[src/rtl/ps_loop_ctrl.sv]
// Zero-overhead hardware loop sequencer beside the fetch-address register.
// Optional register readback port and mux are enabled by defining PS_LP_RDBK_EN.
module ps_loop_ctrl #(
  parameter int ADDR_W     = 16,
  parameter int CNT_W      = 16,
  parameter int LSTK_DEPTH = 4
) (
  input  logic              clk_fetch,
  input  logic              rst,
  input  logic              stallb,
  input  logic [ADDR_W-1:0] ps_faddr,
  input  logic              lp_push,
  input  logic [ADDR_W-1:0] lp_start_add,
  input  logic [ADDR_W-1:0] lp_end_add,
  input  logic [CNT_W-1:0]  lp_cnt,
  input  logic              lp_pop,
  input  logic              lp_flush,
  output logic              lp_redirect,
  output logic [ADDR_W-1:0] lp_redirect_add,
  output logic              lp_done,
  output logic [CNT_W-1:0]  lp_cntr,
  output logic              lp_empty,
  output logic              lp_full,
  output logic [1:0]        lp_stcky
`ifdef PS_LP_RDBK_EN
  ,
  input  logic [1:0]        lp_rd_add,
  output logic [15:0]       lp_rd_dt
`endif
);

  localparam int PTR_W = $clog2(LSTK_DEPTH);
  localparam int SP_W  = PTR_W + 1;

  typedef enum logic [1:0] {
    ST_IDLE,
    ST_RUN,
    ST_HALT
  } state_e;

  logic [ADDR_W-1:0] r_start [LSTK_DEPTH];
  logic [ADDR_W-1:0] r_end   [LSTK_DEPTH];
  logic [CNT_W-1:0]  r_cnt   [LSTK_DEPTH];
  logic [SP_W-1:0]   r_sp;
  state_e            r_state;
  logic              r_done;
  logic [1:0]        r_stcky;

  logic [PTR_W-1:0]  w_top_idx;
  logic              w_empty;
  logic              w_full;
  logic [ADDR_W-1:0] w_top_start;
  logic [ADDR_W-1:0] w_top_end;
  logic [CNT_W-1:0]  w_top_cnt;
  logic [CNT_W-1:0]  w_wr_cnt;
  logic              w_match;
  logic              w_redirect;
  logic              w_last;

  state_e            w_state_nxt;
  logic [SP_W-1:0]   w_sp_nxt;
  logic [SP_W-1:0]   w_sp_pop;
  logic              w_wr_en;
  logic [PTR_W-1:0]  w_wr_idx;
  logic              w_dec_en;
  logic [1:0]        w_stcky_nxt;
  logic              w_done_nxt;

  assign w_top_idx   = PTR_W'(r_sp - SP_W'(1));
  assign w_empty     = (r_sp == '0);
  assign w_full      = (r_sp == SP_W'(LSTK_DEPTH));
  assign w_top_start = w_empty ? '0 : r_start[w_top_idx];
  assign w_top_end   = w_empty ? '0 : r_end[w_top_idx];
  assign w_top_cnt   = w_empty ? '0 : r_cnt[w_top_idx];
  assign w_wr_cnt    = (lp_cnt == '0) ? CNT_W'(1) : lp_cnt;

  assign w_match    = (r_state == ST_RUN) && stallb && !w_empty && (ps_faddr == w_top_end);
  assign w_redirect = w_match && (w_top_cnt > CNT_W'(1));
  assign w_last     = w_match && !w_redirect;

  assign lp_redirect     = w_redirect;
  assign lp_redirect_add = w_top_start;
  assign lp_done         = r_done;
  assign lp_cntr         = w_top_cnt;
  assign lp_empty        = w_empty;
  assign lp_full         = w_full;
  assign lp_stcky        = r_stcky;

  always_comb begin
    // NOTE: every output of this block gets a default first so no path infers a latch.
    w_state_nxt = r_state;
    w_sp_nxt    = r_sp;
    w_sp_pop    = r_sp;
    w_wr_en     = 1'b0;
    w_wr_idx    = w_top_idx;
    w_dec_en    = 1'b0;
    w_stcky_nxt = r_stcky;
    w_done_nxt  = 1'b0;

    if (stallb) begin
      w_done_nxt = w_last;
      if (lp_flush) begin
        w_sp_nxt = '0;
        if (r_state != ST_HALT) w_state_nxt = ST_IDLE;
      end else if (w_redirect) begin
        w_dec_en = 1'b1;
      end else if (w_last) begin
        // A push on the final pass reuses the slot being freed.
        if (lp_push) w_wr_en  = 1'b1;
        else         w_sp_nxt = r_sp - SP_W'(1);
        w_state_nxt = (lp_push || (r_sp > SP_W'(1))) ? ST_RUN : ST_IDLE;
      end else begin
        if (lp_pop) begin
          if (!w_empty) w_sp_pop = r_sp - SP_W'(1);
          else          w_stcky_nxt[1] = 1'b1;
        end
        w_sp_nxt = w_sp_pop;
        if (lp_push && (r_state != ST_HALT)) begin
          if (w_sp_pop != SP_W'(LSTK_DEPTH)) begin
            w_wr_en  = 1'b1;
            w_wr_idx = w_sp_pop[PTR_W-1:0];
            w_sp_nxt = w_sp_pop + SP_W'(1);
          end else begin
            w_stcky_nxt[0] = 1'b1;
          end
        end
        if (r_state != ST_HALT) begin
          if (w_stcky_nxt[0] && !r_stcky[0]) w_state_nxt = ST_HALT;
          else if (lp_push && w_sp_pop == SP_W'(LSTK_DEPTH)) w_state_nxt = ST_HALT;
          else w_state_nxt = (w_sp_nxt == '0) ? ST_IDLE : ST_RUN;
        end
      end
    end
  end

  always_ff @(posedge clk_fetch or negedge rst) begin
    if (!rst) r_state <= ST_IDLE;
    else      r_state <= w_state_nxt;
  end

  always_ff @(posedge clk_fetch or negedge rst) begin
    if (!rst) begin
      r_sp    <= '0;
      r_done  <= 1'b0;
      r_stcky <= '0;
      // NOTE: the stack is small register storage, so every entry is cleared on reset.
      for (int i = 0; i < LSTK_DEPTH; i++) begin
        r_start[i] <= '0;
        r_end[i]   <= '0;
        r_cnt[i]   <= '0;
      end
    end else begin
      // NOTE: sequential state uses non-blocking assignments only.
      r_sp    <= w_sp_nxt;
      r_done  <= w_done_nxt;
      r_stcky <= w_stcky_nxt;
      if (w_wr_en) begin
        r_start[w_wr_idx] <= lp_start_add;
        r_end[w_wr_idx]   <= lp_end_add;
        r_cnt[w_wr_idx]   <= w_wr_cnt;
      end
      if (w_dec_en) r_cnt[w_top_idx] <= w_top_cnt - CNT_W'(1);
    end
  end

`ifdef PS_LP_RDBK_EN
  always_comb begin
    lp_rd_dt = '0;
    case (lp_rd_add)
      2'd0:    lp_rd_dt = 16'(w_top_cnt);
      2'd1:    lp_rd_dt = 16'(w_top_start);
      2'd2:    lp_rd_dt = 16'(w_top_end);
      default: lp_rd_dt = 16'({r_sp, r_stcky});
    endcase
  end
`endif

endmodule

[config.mk]
export PLATFORM = ihp-sg13g2
export DESIGN_NAME = ps_loop_ctrl
export DESIGN_NICKNAME = d
export VERILOG_FILES = /design/src/rtl/ps_loop_ctrl.sv
export SDC_FILE = /design/constraint.sdc
export NUM_CORES = 1
export LEC_CHECK = 0
export ABC_AREA = 0
export BUFFER_PORTS_ARGS = -buffer_cell sg13g2_buf_2
export CAP_MARGIN = 20
export CELL_PAD_IN_SITES_DETAIL_PLACEMENT = 0
export CELL_PAD_IN_SITES_GLOBAL_PLACEMENT = 2
export CORE_MARGIN = 25
export CORE_UTILIZATION = 39
export CTS_CLUSTER_SIZE = 4
export DETAILED_ROUTE_END_ITERATION = 8
export PLACE_DENSITY_LB_ADDON = 0.1
export SKIP_LAST_GASP = 1
export SYNTH_ARGS = -nofsm -noshare
export SYNTH_HDL_FRONTEND = slang
export SYNTH_SLANG_ARGS = --single-unit
export TNS_END_PERCENT = 30
[constraint.sdc]
create_clock -name clk_fetch -period 2 [get_ports clk_fetch]
set_input_delay 0.1 -clock clk_fetch [delete_from_list [all_inputs] [get_ports clk_fetch]]
set_output_delay 0.1 -clock clk_fetch [all_outputs]
set_load 0.01 [all_outputs]
**Yosys cells after proc, flatten, opt, wreduce, memory -nomap -nowiden**

Cells that the tools add are included.

- Flip-flop bits (word level): 200
- Input bits: 70
- Output and inout bits: 38
- Word-level logic and storage cells: 133

- Add/sub/neg operators: 3
- Magnitude comparators: 6
- Equality and inequality tests: 9
- Mux-type cells: 71
- Bitwise logic cells: 5
- Reductions and logical operators: 22

Operator list:

| cell | number |
|---|---|
| $bwmux 64 | 4 |
| $mux 16 | 12 |
| $mux 64 | 2 |
| $bmux 16 s2 | 3 |
| $demux 16 s2 | 2 |
| $mux 3 | 16 |
| $mux 2 | 13 |
| $mux 1 | 19 |
| $eq 16x16->1 | 1 |
| $gt 16x1->1 const B | 1 |
| $logic_not 16->1 | 1 |
| $sub 16x1->16 const B | 1 |
| $logic_and 1x1->1 | 10 |
| $reduce_and 4->1 | 2 |
| $eq 3x3->1 const B | 2 |
| $ge 3x3->1 const B | 2 |
| $logic_not 3->1 | 2 |
| $lt 3x1->1 const B | 2 |
| $ne 3x3->1 const B | 2 |
| $not 2->3 | 2 |
| $reduce_and 6->1 | 1 |
| $ne 2x2->1 const B | 2 |
| $add 3x1->3 const B | 1 |
| $gt 3x1->1 const B | 1 |
| other kinds (8) | 12 |

**Depth between registers and ports, before layout**

Gate-level depths: netlist of run 1.

- Depth after elaboration: 31
- Depth in mapped cells: 17
- Gate-level depth less buffers: 10

**Worst setup path before layout of run 1**

Ideal clock, no wire load.

- Path type: reg2reg
- Start: reg r_sp[0]
- End: reg r_cnt[59] (netlist bit)
- Library setup time: 123 ps
- Arrival time: 2050 ps
- Required time: 1877 ps
- Slack: -173 ps
- Cell stages (with the launch flop): 15
- Path buffers: 5
- Cells stage by stage: dfrbpq_1 > buf_16 > buf_16 > mux4_1 > xnor2_1 > nand4_1 > nor4_1 > and4_1 > buf_4 > nand4_1 > a221oi_1 > buf_8 > buf_8 > mux2_1 > a21oi_1

- Longest elaborated chain between the ends: 24
- Elaborated cells between the ends (all ways): 57
- Classes of those cells: add/sub (2); order compare (5); eq/ne (2); mux (37); bitwise (2); reduce/logical (9)

RTL lines:

| what | line | RTL |
|---|---|---|
| start: declaration | 44 | `logic [SP_W-1:0] r_sp;` |
| start signal: assignment | 154 | `r_sp <= w_sp_nxt;` |
| branches (longest 23 deep; another with $gt 16x1->1) | - |  |
| $mux 64 (*) | 162 | `if (w_dec_en) r_cnt[w_top_idx] <= w_top_cnt - CNT_W'(1);` |
| end signal: indexed assignment | 160 | `r_cnt[w_wr_idx] <= w_wr_cnt;` |
| end signal: indexed assignment | 162 |  |
| end: declaration | 43 | `logic [CNT_W-1:0] r_cnt [LSTK_DEPTH];` |

Every way passes the cells marked *. The select of a mux whose other input is x is not followed.
A chain may end at the register's enable or synchronous reset.

**Worst setup path after layout of run 1**

- Start: reg r_sp[1]
- End: reg r_cnt[34] (netlist bit)

Same word-level chain as after synthesis.

==> results of run 1 <==
-- per-layer routing --
metal / routed length, um / vias to the layer above
Metal1: - / 4916
Metal2: 26200 / 4374
Metal3: 23000 / 159
Metal4: 957 / 0
Metal5: 0 / -
-- cells in the final DEF, fill, tap and decap left out, types with 2 or more instances in the layout --
| master | count |
|---|---|
| a21oi_2 | 15 |
| inv_1 | 58 |
| nand2_2 | 3 |
| dfrbpq_2 | 2 |
| a221oi_1 | 29 |
| nor4_1 | 13 |
| nand4_1 | 17 |
| and3_1 | 5 |
| nor2_2 | 4 |
| buf_4 | 16 |
| nor2_1 | 41 |
| nor3_1 | 24 |
| nand2b_1 | 37 |
| a21oi_1 | 31 |
| a22oi_1 | 29 |
| nand2_1 | 43 |
| and4_2 | 2 |
| dfrbpq_1 | 198 |
| nor4_2 | 5 |
| dlygate4sd3_1 | 48 |
| mux2_1 | 183 |
| xnor2_1 | 18 |
| and4_1 | 4 |
| nor2b_1 | 15 |
| a21o_1 | 9 |
| buf_16 | 43 |
| nor3_2 | 5 |
| and2_1 | 27 |
| buf_8 | 89 |
| xor2_1 | 7 |
| nand3_1 | 53 |
| buf_1 | 215 |
| or3_1 | 6 |
| o21ai_1 | 44 |
| mux4_1 | 32 |
| buf_2 | 134 |
| or2_1 | 2 |
-- critical path, stage by stage, from the launching register on --
cell and delay, ns:
dfrbpq_2 0.21, buf_16 0.09, buf_16 0.08, buf_8 0.07, mux4_1 0.22, a22oi_1 0.12, a21o_1 0.16, nand4_1 0.16
nor2_1 0.12, buf_2 0.12, buf_1 0.08, a21oi_2 0.05, a221oi_1 0.13, buf_4 0.21, buf_8 0.11, mux2_1 0.16
mux2_1 0.12
-- path summary, 6_finish.rpt --
| kind | slack (ns) | depth (start not counted) | endpoint | from |
|---|---|---|---|---|
| min reg2reg | 0.30 | 2 | r_cnt[54] | r_cnt[54] |
| max in group asynchronous | 1.34 | 4 | r_cnt[5] | rst |
| max reg2reg | -0.32 | 16 | r_cnt[34] | r_sp[1] |
| min | 0.04 | 1 | r_start[40] | rst |
| max | -0.32 | 16 | r_cnt[34] | r_sp[1] |
| min in group clk_fetch | 0.06 | 4 | r_state[0] | lp_flush |
-- registers in the layout (all words and copies together), names as in the netlist --
signal and cells:
r_sp 3, r_start 64, lp_done 1, r_state 2, r_cnt 64, lp_stcky 2, r_end 64
-- power groups by stage --
stage               combinational (mW)  sequential, mW  clock (mW)
global placement                  3.47            7.92           0
finish                            3.81            7.87        3.68
global route                      4.18            7.99        3.90
CTS                               3.72            7.88        3.72
detailed placement                3.50            7.92           0
floorplan                         2.37            7.71           0
-- per-stage QoR --
stage	power [mW]	TNS [ns]	hold WS, ns
5_1_grt	16.1	-76.49	0.0298
3_5_place_dp	11.4	-53.17	0.295
4_1_cts	15.3	-45.56	0.0274
3_3_place_gp	11.4	-45.12	0.295
2_1_floorplan	10.1	-7.79	0.197
6_report	15.4	-47.35	0.0449
-- cells by family (layout without fill, tap and decap cells) --
group           after synthesis  after routing  share of synthesized area
flops                       200            200                      0.474
buf+inv                     132            604                     0.0696
xor+xnor                     25             25                     0.0176
mux                         215            215                      0.220
compound gates              157            157                     0.0809
simple gates                311            311                      0.138
-- final cells by class --
type	instances	area, sq um	area share
Clock inverter	8	43.5	0.00158
Sequential cell	200	9800	0.356
Timing Repair Buffer	496	6340	0.230
Multi-Input combinational cell	708	9580	0.348
Clock buffer	49	1500	0.0546
Inverter	51	279	0.0101
-- what timing repair did --
| action | CTS | global route |
|---|---|---|
| hold buffers | 48 | 0 |
| pin swaps | 19 | 31 |
| resized for setup | 57 | 68 |
| gates cloned | 0 | 0 |
| setup buffers | 34 | 24 |
| hold endpoints to repair | 157 | 0 |
| endpoints found under the setup margin | 205 | 214 |
==> qor.txt, run 1 <==
cell internal pwr -> 11.9 mW
Rows -> 60
GRT Util Overall -> 0.0840
top-count cell post-synth -> dfrbpq_1
GR Overflow Total -> 0
Pleak -> 1770 nW
Post-DP HPWL -> 38400 um
vias per cell -> 6.25
Post-synth top cells -> dfrbpq_1 (200), mux2_1 (183), nand3_1 (53), inv_1 (51), nand2_1 (46)
Power Density -> 558 nW/um^2
max_cap viols -> 0
Post-Syn Area -> 20700 sq um
Final Hold Vio Count -> 0
worst-margin pin slew -> 0.364 ns
number of CTS-inserted buffers -> 49
pin count of the biggest net entering global routing -> 17
GR Util Metal4 -> 0.00132
routed via count -> 9449
Initial Util -> 0.397
die footprint -> 78500 sq um
Non-Filler Instances -> 1512
top cell type by total area after synthesis -> dfrbpq_1
first-pass GRT wire length -> 75200 um
crit share post-route -> 1.16
WL/cell -> 33.2 um
Fill cells -> 2820
register share of total power -> 0.512
Die Y -> 280 um
n_diodes -> 0
# DRC -> 0
Synth top area share -> 0.474
vias in the first global route -> 10200
critical path startpoint category -> register
critical path endpoint category -> register
Crit Path Max Fanout -> 6
Ports -> 108
Ys Warns -> 1
Clk Latency, worst-skew pair -> 0.38 ns
Post-Syn Area per Cell -> 19.9 sq um
ys flop type -> dfrbpq_1
Layout area overhead -> 33.3%
number of synthesized register bits -> 200
CTS tree -> built
cell count after placement -> 1353
CTS Root Cell -> buf_8
Worst Clk Skew -> 0.00738 ns
top cells by area, synth -> dfrbpq_1 (47%), mux2_1 (16%), mux4_1 (5.9%)
final WL -> 50100 um
Mapped Cells -> 1040
grt peak-use layer -> Metal2
dpl ws -> -0.329 ns
max-fanout violation count -> 1
Syn Nets -> 1110
Comb pwr share -> 0.248
minimum clock period -> 2.32 ns
Crit Path Class -> reg -> reg
H-Tree Level Count -> 5
switching share of total power -> 0.225
die width -> 280 um
fmax -> 431 MHz
post-route antenna net violation count -> 0
DR pass1 iterations -> 4
clock slew seen by the registers of the worst setup and hold paths -> 0.03 ns
status -> complete, but fails checks
core area -> 52000 sq um
max-slew violations -> 0
clock group share of total power -> 0.240
Max-slew headroom -> 0.855
I/O Buffers -> 107
Iteration-0 DRC Markers -> 399
Final Util -> 0.529
Max IR drop VDD -> 0.00754 V
Worst Path Arrival -> 2.58 ns
CTS max path bufs -> 3
Tightest Hold Check Type -> in -> async
Final setup viols -> 201
total net switching power -> 3.46 mW
RD Place Congestion -> 0.487
final instance area -> 27500 sq um
tap cells -> 0
critical path required time -> 2.26 ns
final worst slack -> -0.321 ns
Metal2 GRT Util -> 0.203
RSZ-0062 raised after global routing -> yes
share of post-route cells with drive strength above 1 -> 0.213
dpl cell area -> 23800 sq um
Metal3 Use GR -> 0.139
clock sink total -> 200
nets -> 1576
initial antenna violation count -> 0
failing checks -> fanout limit, setup timing
post-synthesis sequential area ratio -> 0.474
Synth cell types -> 35
(Power assumes the default switching activity.)
==> run 2: changes to the inputs <==
- SKIP_LAST_GASP: 1 -> default
==> run 2 against run 1 <==
The run still ends with fanout limit, setup timing unresolved. Non-clock buffer count decreased by 4. Cell count decreased by 0.26%. Critical path depth decreased by 2. Worst setup slack improved by 0.0011 ns. Sequential cell count unchanged. Sequential power about the same. Global-route usage about the same. Die area unchanged. Fmax about the same. Count of clock-buffer cells in the layout unchanged. Cell area increased by 0.11%.
==> qor.txt, run 2 (synthesized netlist as in run 1, its figures left out) <==
CTS tree -> built
Layout area overhead -> 33.5%
Crit Path Class -> reg -> reg
Largest regs -> r_cnt (64), r_end (64), r_start (64)
H-Tree Level Count -> 5
Non-Filler Instances -> 1508
clock sink total -> 200
n_diodes -> 0
RSZ-0062 raised after global routing -> yes
pin count of the biggest net entering global routing -> 17
max-slew violations -> 0
die width -> 280 um
Final Hold Vio Count -> 0
WL Metal4 -> 907 um
vias in the first global route -> 10300
most common cell after layout, fill and taps aside -> dfrbpq_1
Ports -> 108
post-route antenna net violation count -> 0
GR Overflow Total -> 0
CTS max path bufs -> 3
fmax -> 431 MHz
total power -> 15.4 mW
Initial Util -> 0.397
# DRC -> 0
max-fanout violation count -> 1
vias per cell -> 6.27
number of CTS-inserted buffers -> 49
Max-slew headroom -> 0.840
nets -> 1572
Power Density -> 558 nW/um^2
Metal2 WL -> 26400 um
tap cells -> 0
failing checks -> fanout limit, setup timing
final instance area -> 27600 sq um
routed via count -> 9461
Tightest Hold Check Type -> in -> async
die footprint -> 78500 sq um
GRT Util Overall -> 0.0842
Crit Path Max Fanout -> 7
Pleak -> 1770 nW
Fin Hold WS -> 0.0404 ns
WL/cell -> 33.4 um
share of post-route cells with drive strength above 1 -> 0.225
crit share post-route -> 1.16
Clk Latency, worst-skew pair -> 0.38 ns
Final setup viols -> 198
critical path startpoint category -> register
max_cap viols -> 0
I/O Buffers -> 107
critical path endpoint category -> register
dpl ws -> -0.329 ns
final WL -> 50300 um
DR pass1 iterations -> 5
worst-margin pin slew -> 0.400 ns
final worst slack -> -0.320 ns
Post-DP HPWL -> 38400 um
Iteration-0 DRC Markers -> 450
status -> complete, but fails checks
Setup TNS Final -> -47.08 ns
CTS Root Cell -> buf_8
Die Y -> 280 um
dpl cell area -> 23800 sq um
Worst Path Arrival -> 2.56 ns
Rows -> 60
Max IR drop VDD -> 0.00756 V
cell count after placement -> 1353
core area -> 52000 sq um
Metal3 Routed Length -> 23000 um
Worst Clk Skew -> 0.00767 ns
clock slew seen by the registers of the worst setup and hold paths -> 0.03 ns
initial antenna violation count -> 0
RD Place Congestion -> 0.487
most frequent cells in the layout -> dfrbpq_1 (198), buf_1 (196), mux2_1 (183), buf_2 (148), buf_8 (87)
first-pass GRT wire length -> 75400 um
critical path required time -> 2.24 ns
minimum clock period -> 2.32 ns
Final Util -> 0.530
-- run 2: what timing repair did --
item                                    4_1_cts  5_1_grt
pin swaps                                    30       36
endpoints found under the setup margin      205      205
endpoints found under the hold margin       157        0
gates cloned                                  0        0
setup buffers                                34       20
hold buffers                                 48        0
gates resized for setup                      95       52
-- run 2: final timing paths --
check                              end       from  slack, ns  cells past startpoint
setup / recovery             r_cnt[49]    r_sp[0]      -0.32                     14
hold / removal             r_start[40]        rst       0.04                      1
setup reg to reg             r_cnt[49]    r_sp[0]      -0.32                     14
hold reg to reg              r_cnt[61]  r_cnt[61]       0.30                      2
max in group asynchronous     r_cnt[5]        rst       1.36                      4
min in group clk_fetch      r_state[0]   lp_flush       0.06                      4
-- run 2: layer usage --
layer,up-vias,GRT usage,part of all wire
Metal1,4904,-,-
Metal2,4414,0.203,0.52
Metal3,143,0.139,0.46
Metal4,0,0.00132,0.018
Metal5,-,0,0
-- run 2: final cells by class --
class,instances,area [sq um]
Timing Repair Buffer,492,6350
Multi-Input combinational cell,708,9600
Sequential cell,200,9800
Clock inverter,8,43.5
Clock buffer,49,1500
Fill cell,2823,24500
Inverter,51,279
-- run 2: power by group --
group	internal [mW]	total (mW)	switching [mW]
logic	2.18	3.84	1.66
clock network	2.39	3.69	1.30
registers	7.35	7.87	0.522
-- run 2: worst max-delay path, cell delays in order (launching register included) --
cell and delay (ns):
dfrbpq_2 0.20, buf_8 0.09, buf_8 0.08, mux4_1 0.22, xnor2_1 0.15, nand3_1 0.12
nor4_1 0.18, and4_1 0.22, nand4_1 0.17, a221oi_1 0.21, buf_2 0.18, buf_8 0.12
buf_16 0.08, a21oi_2 0.05, a22oi_1 0.10
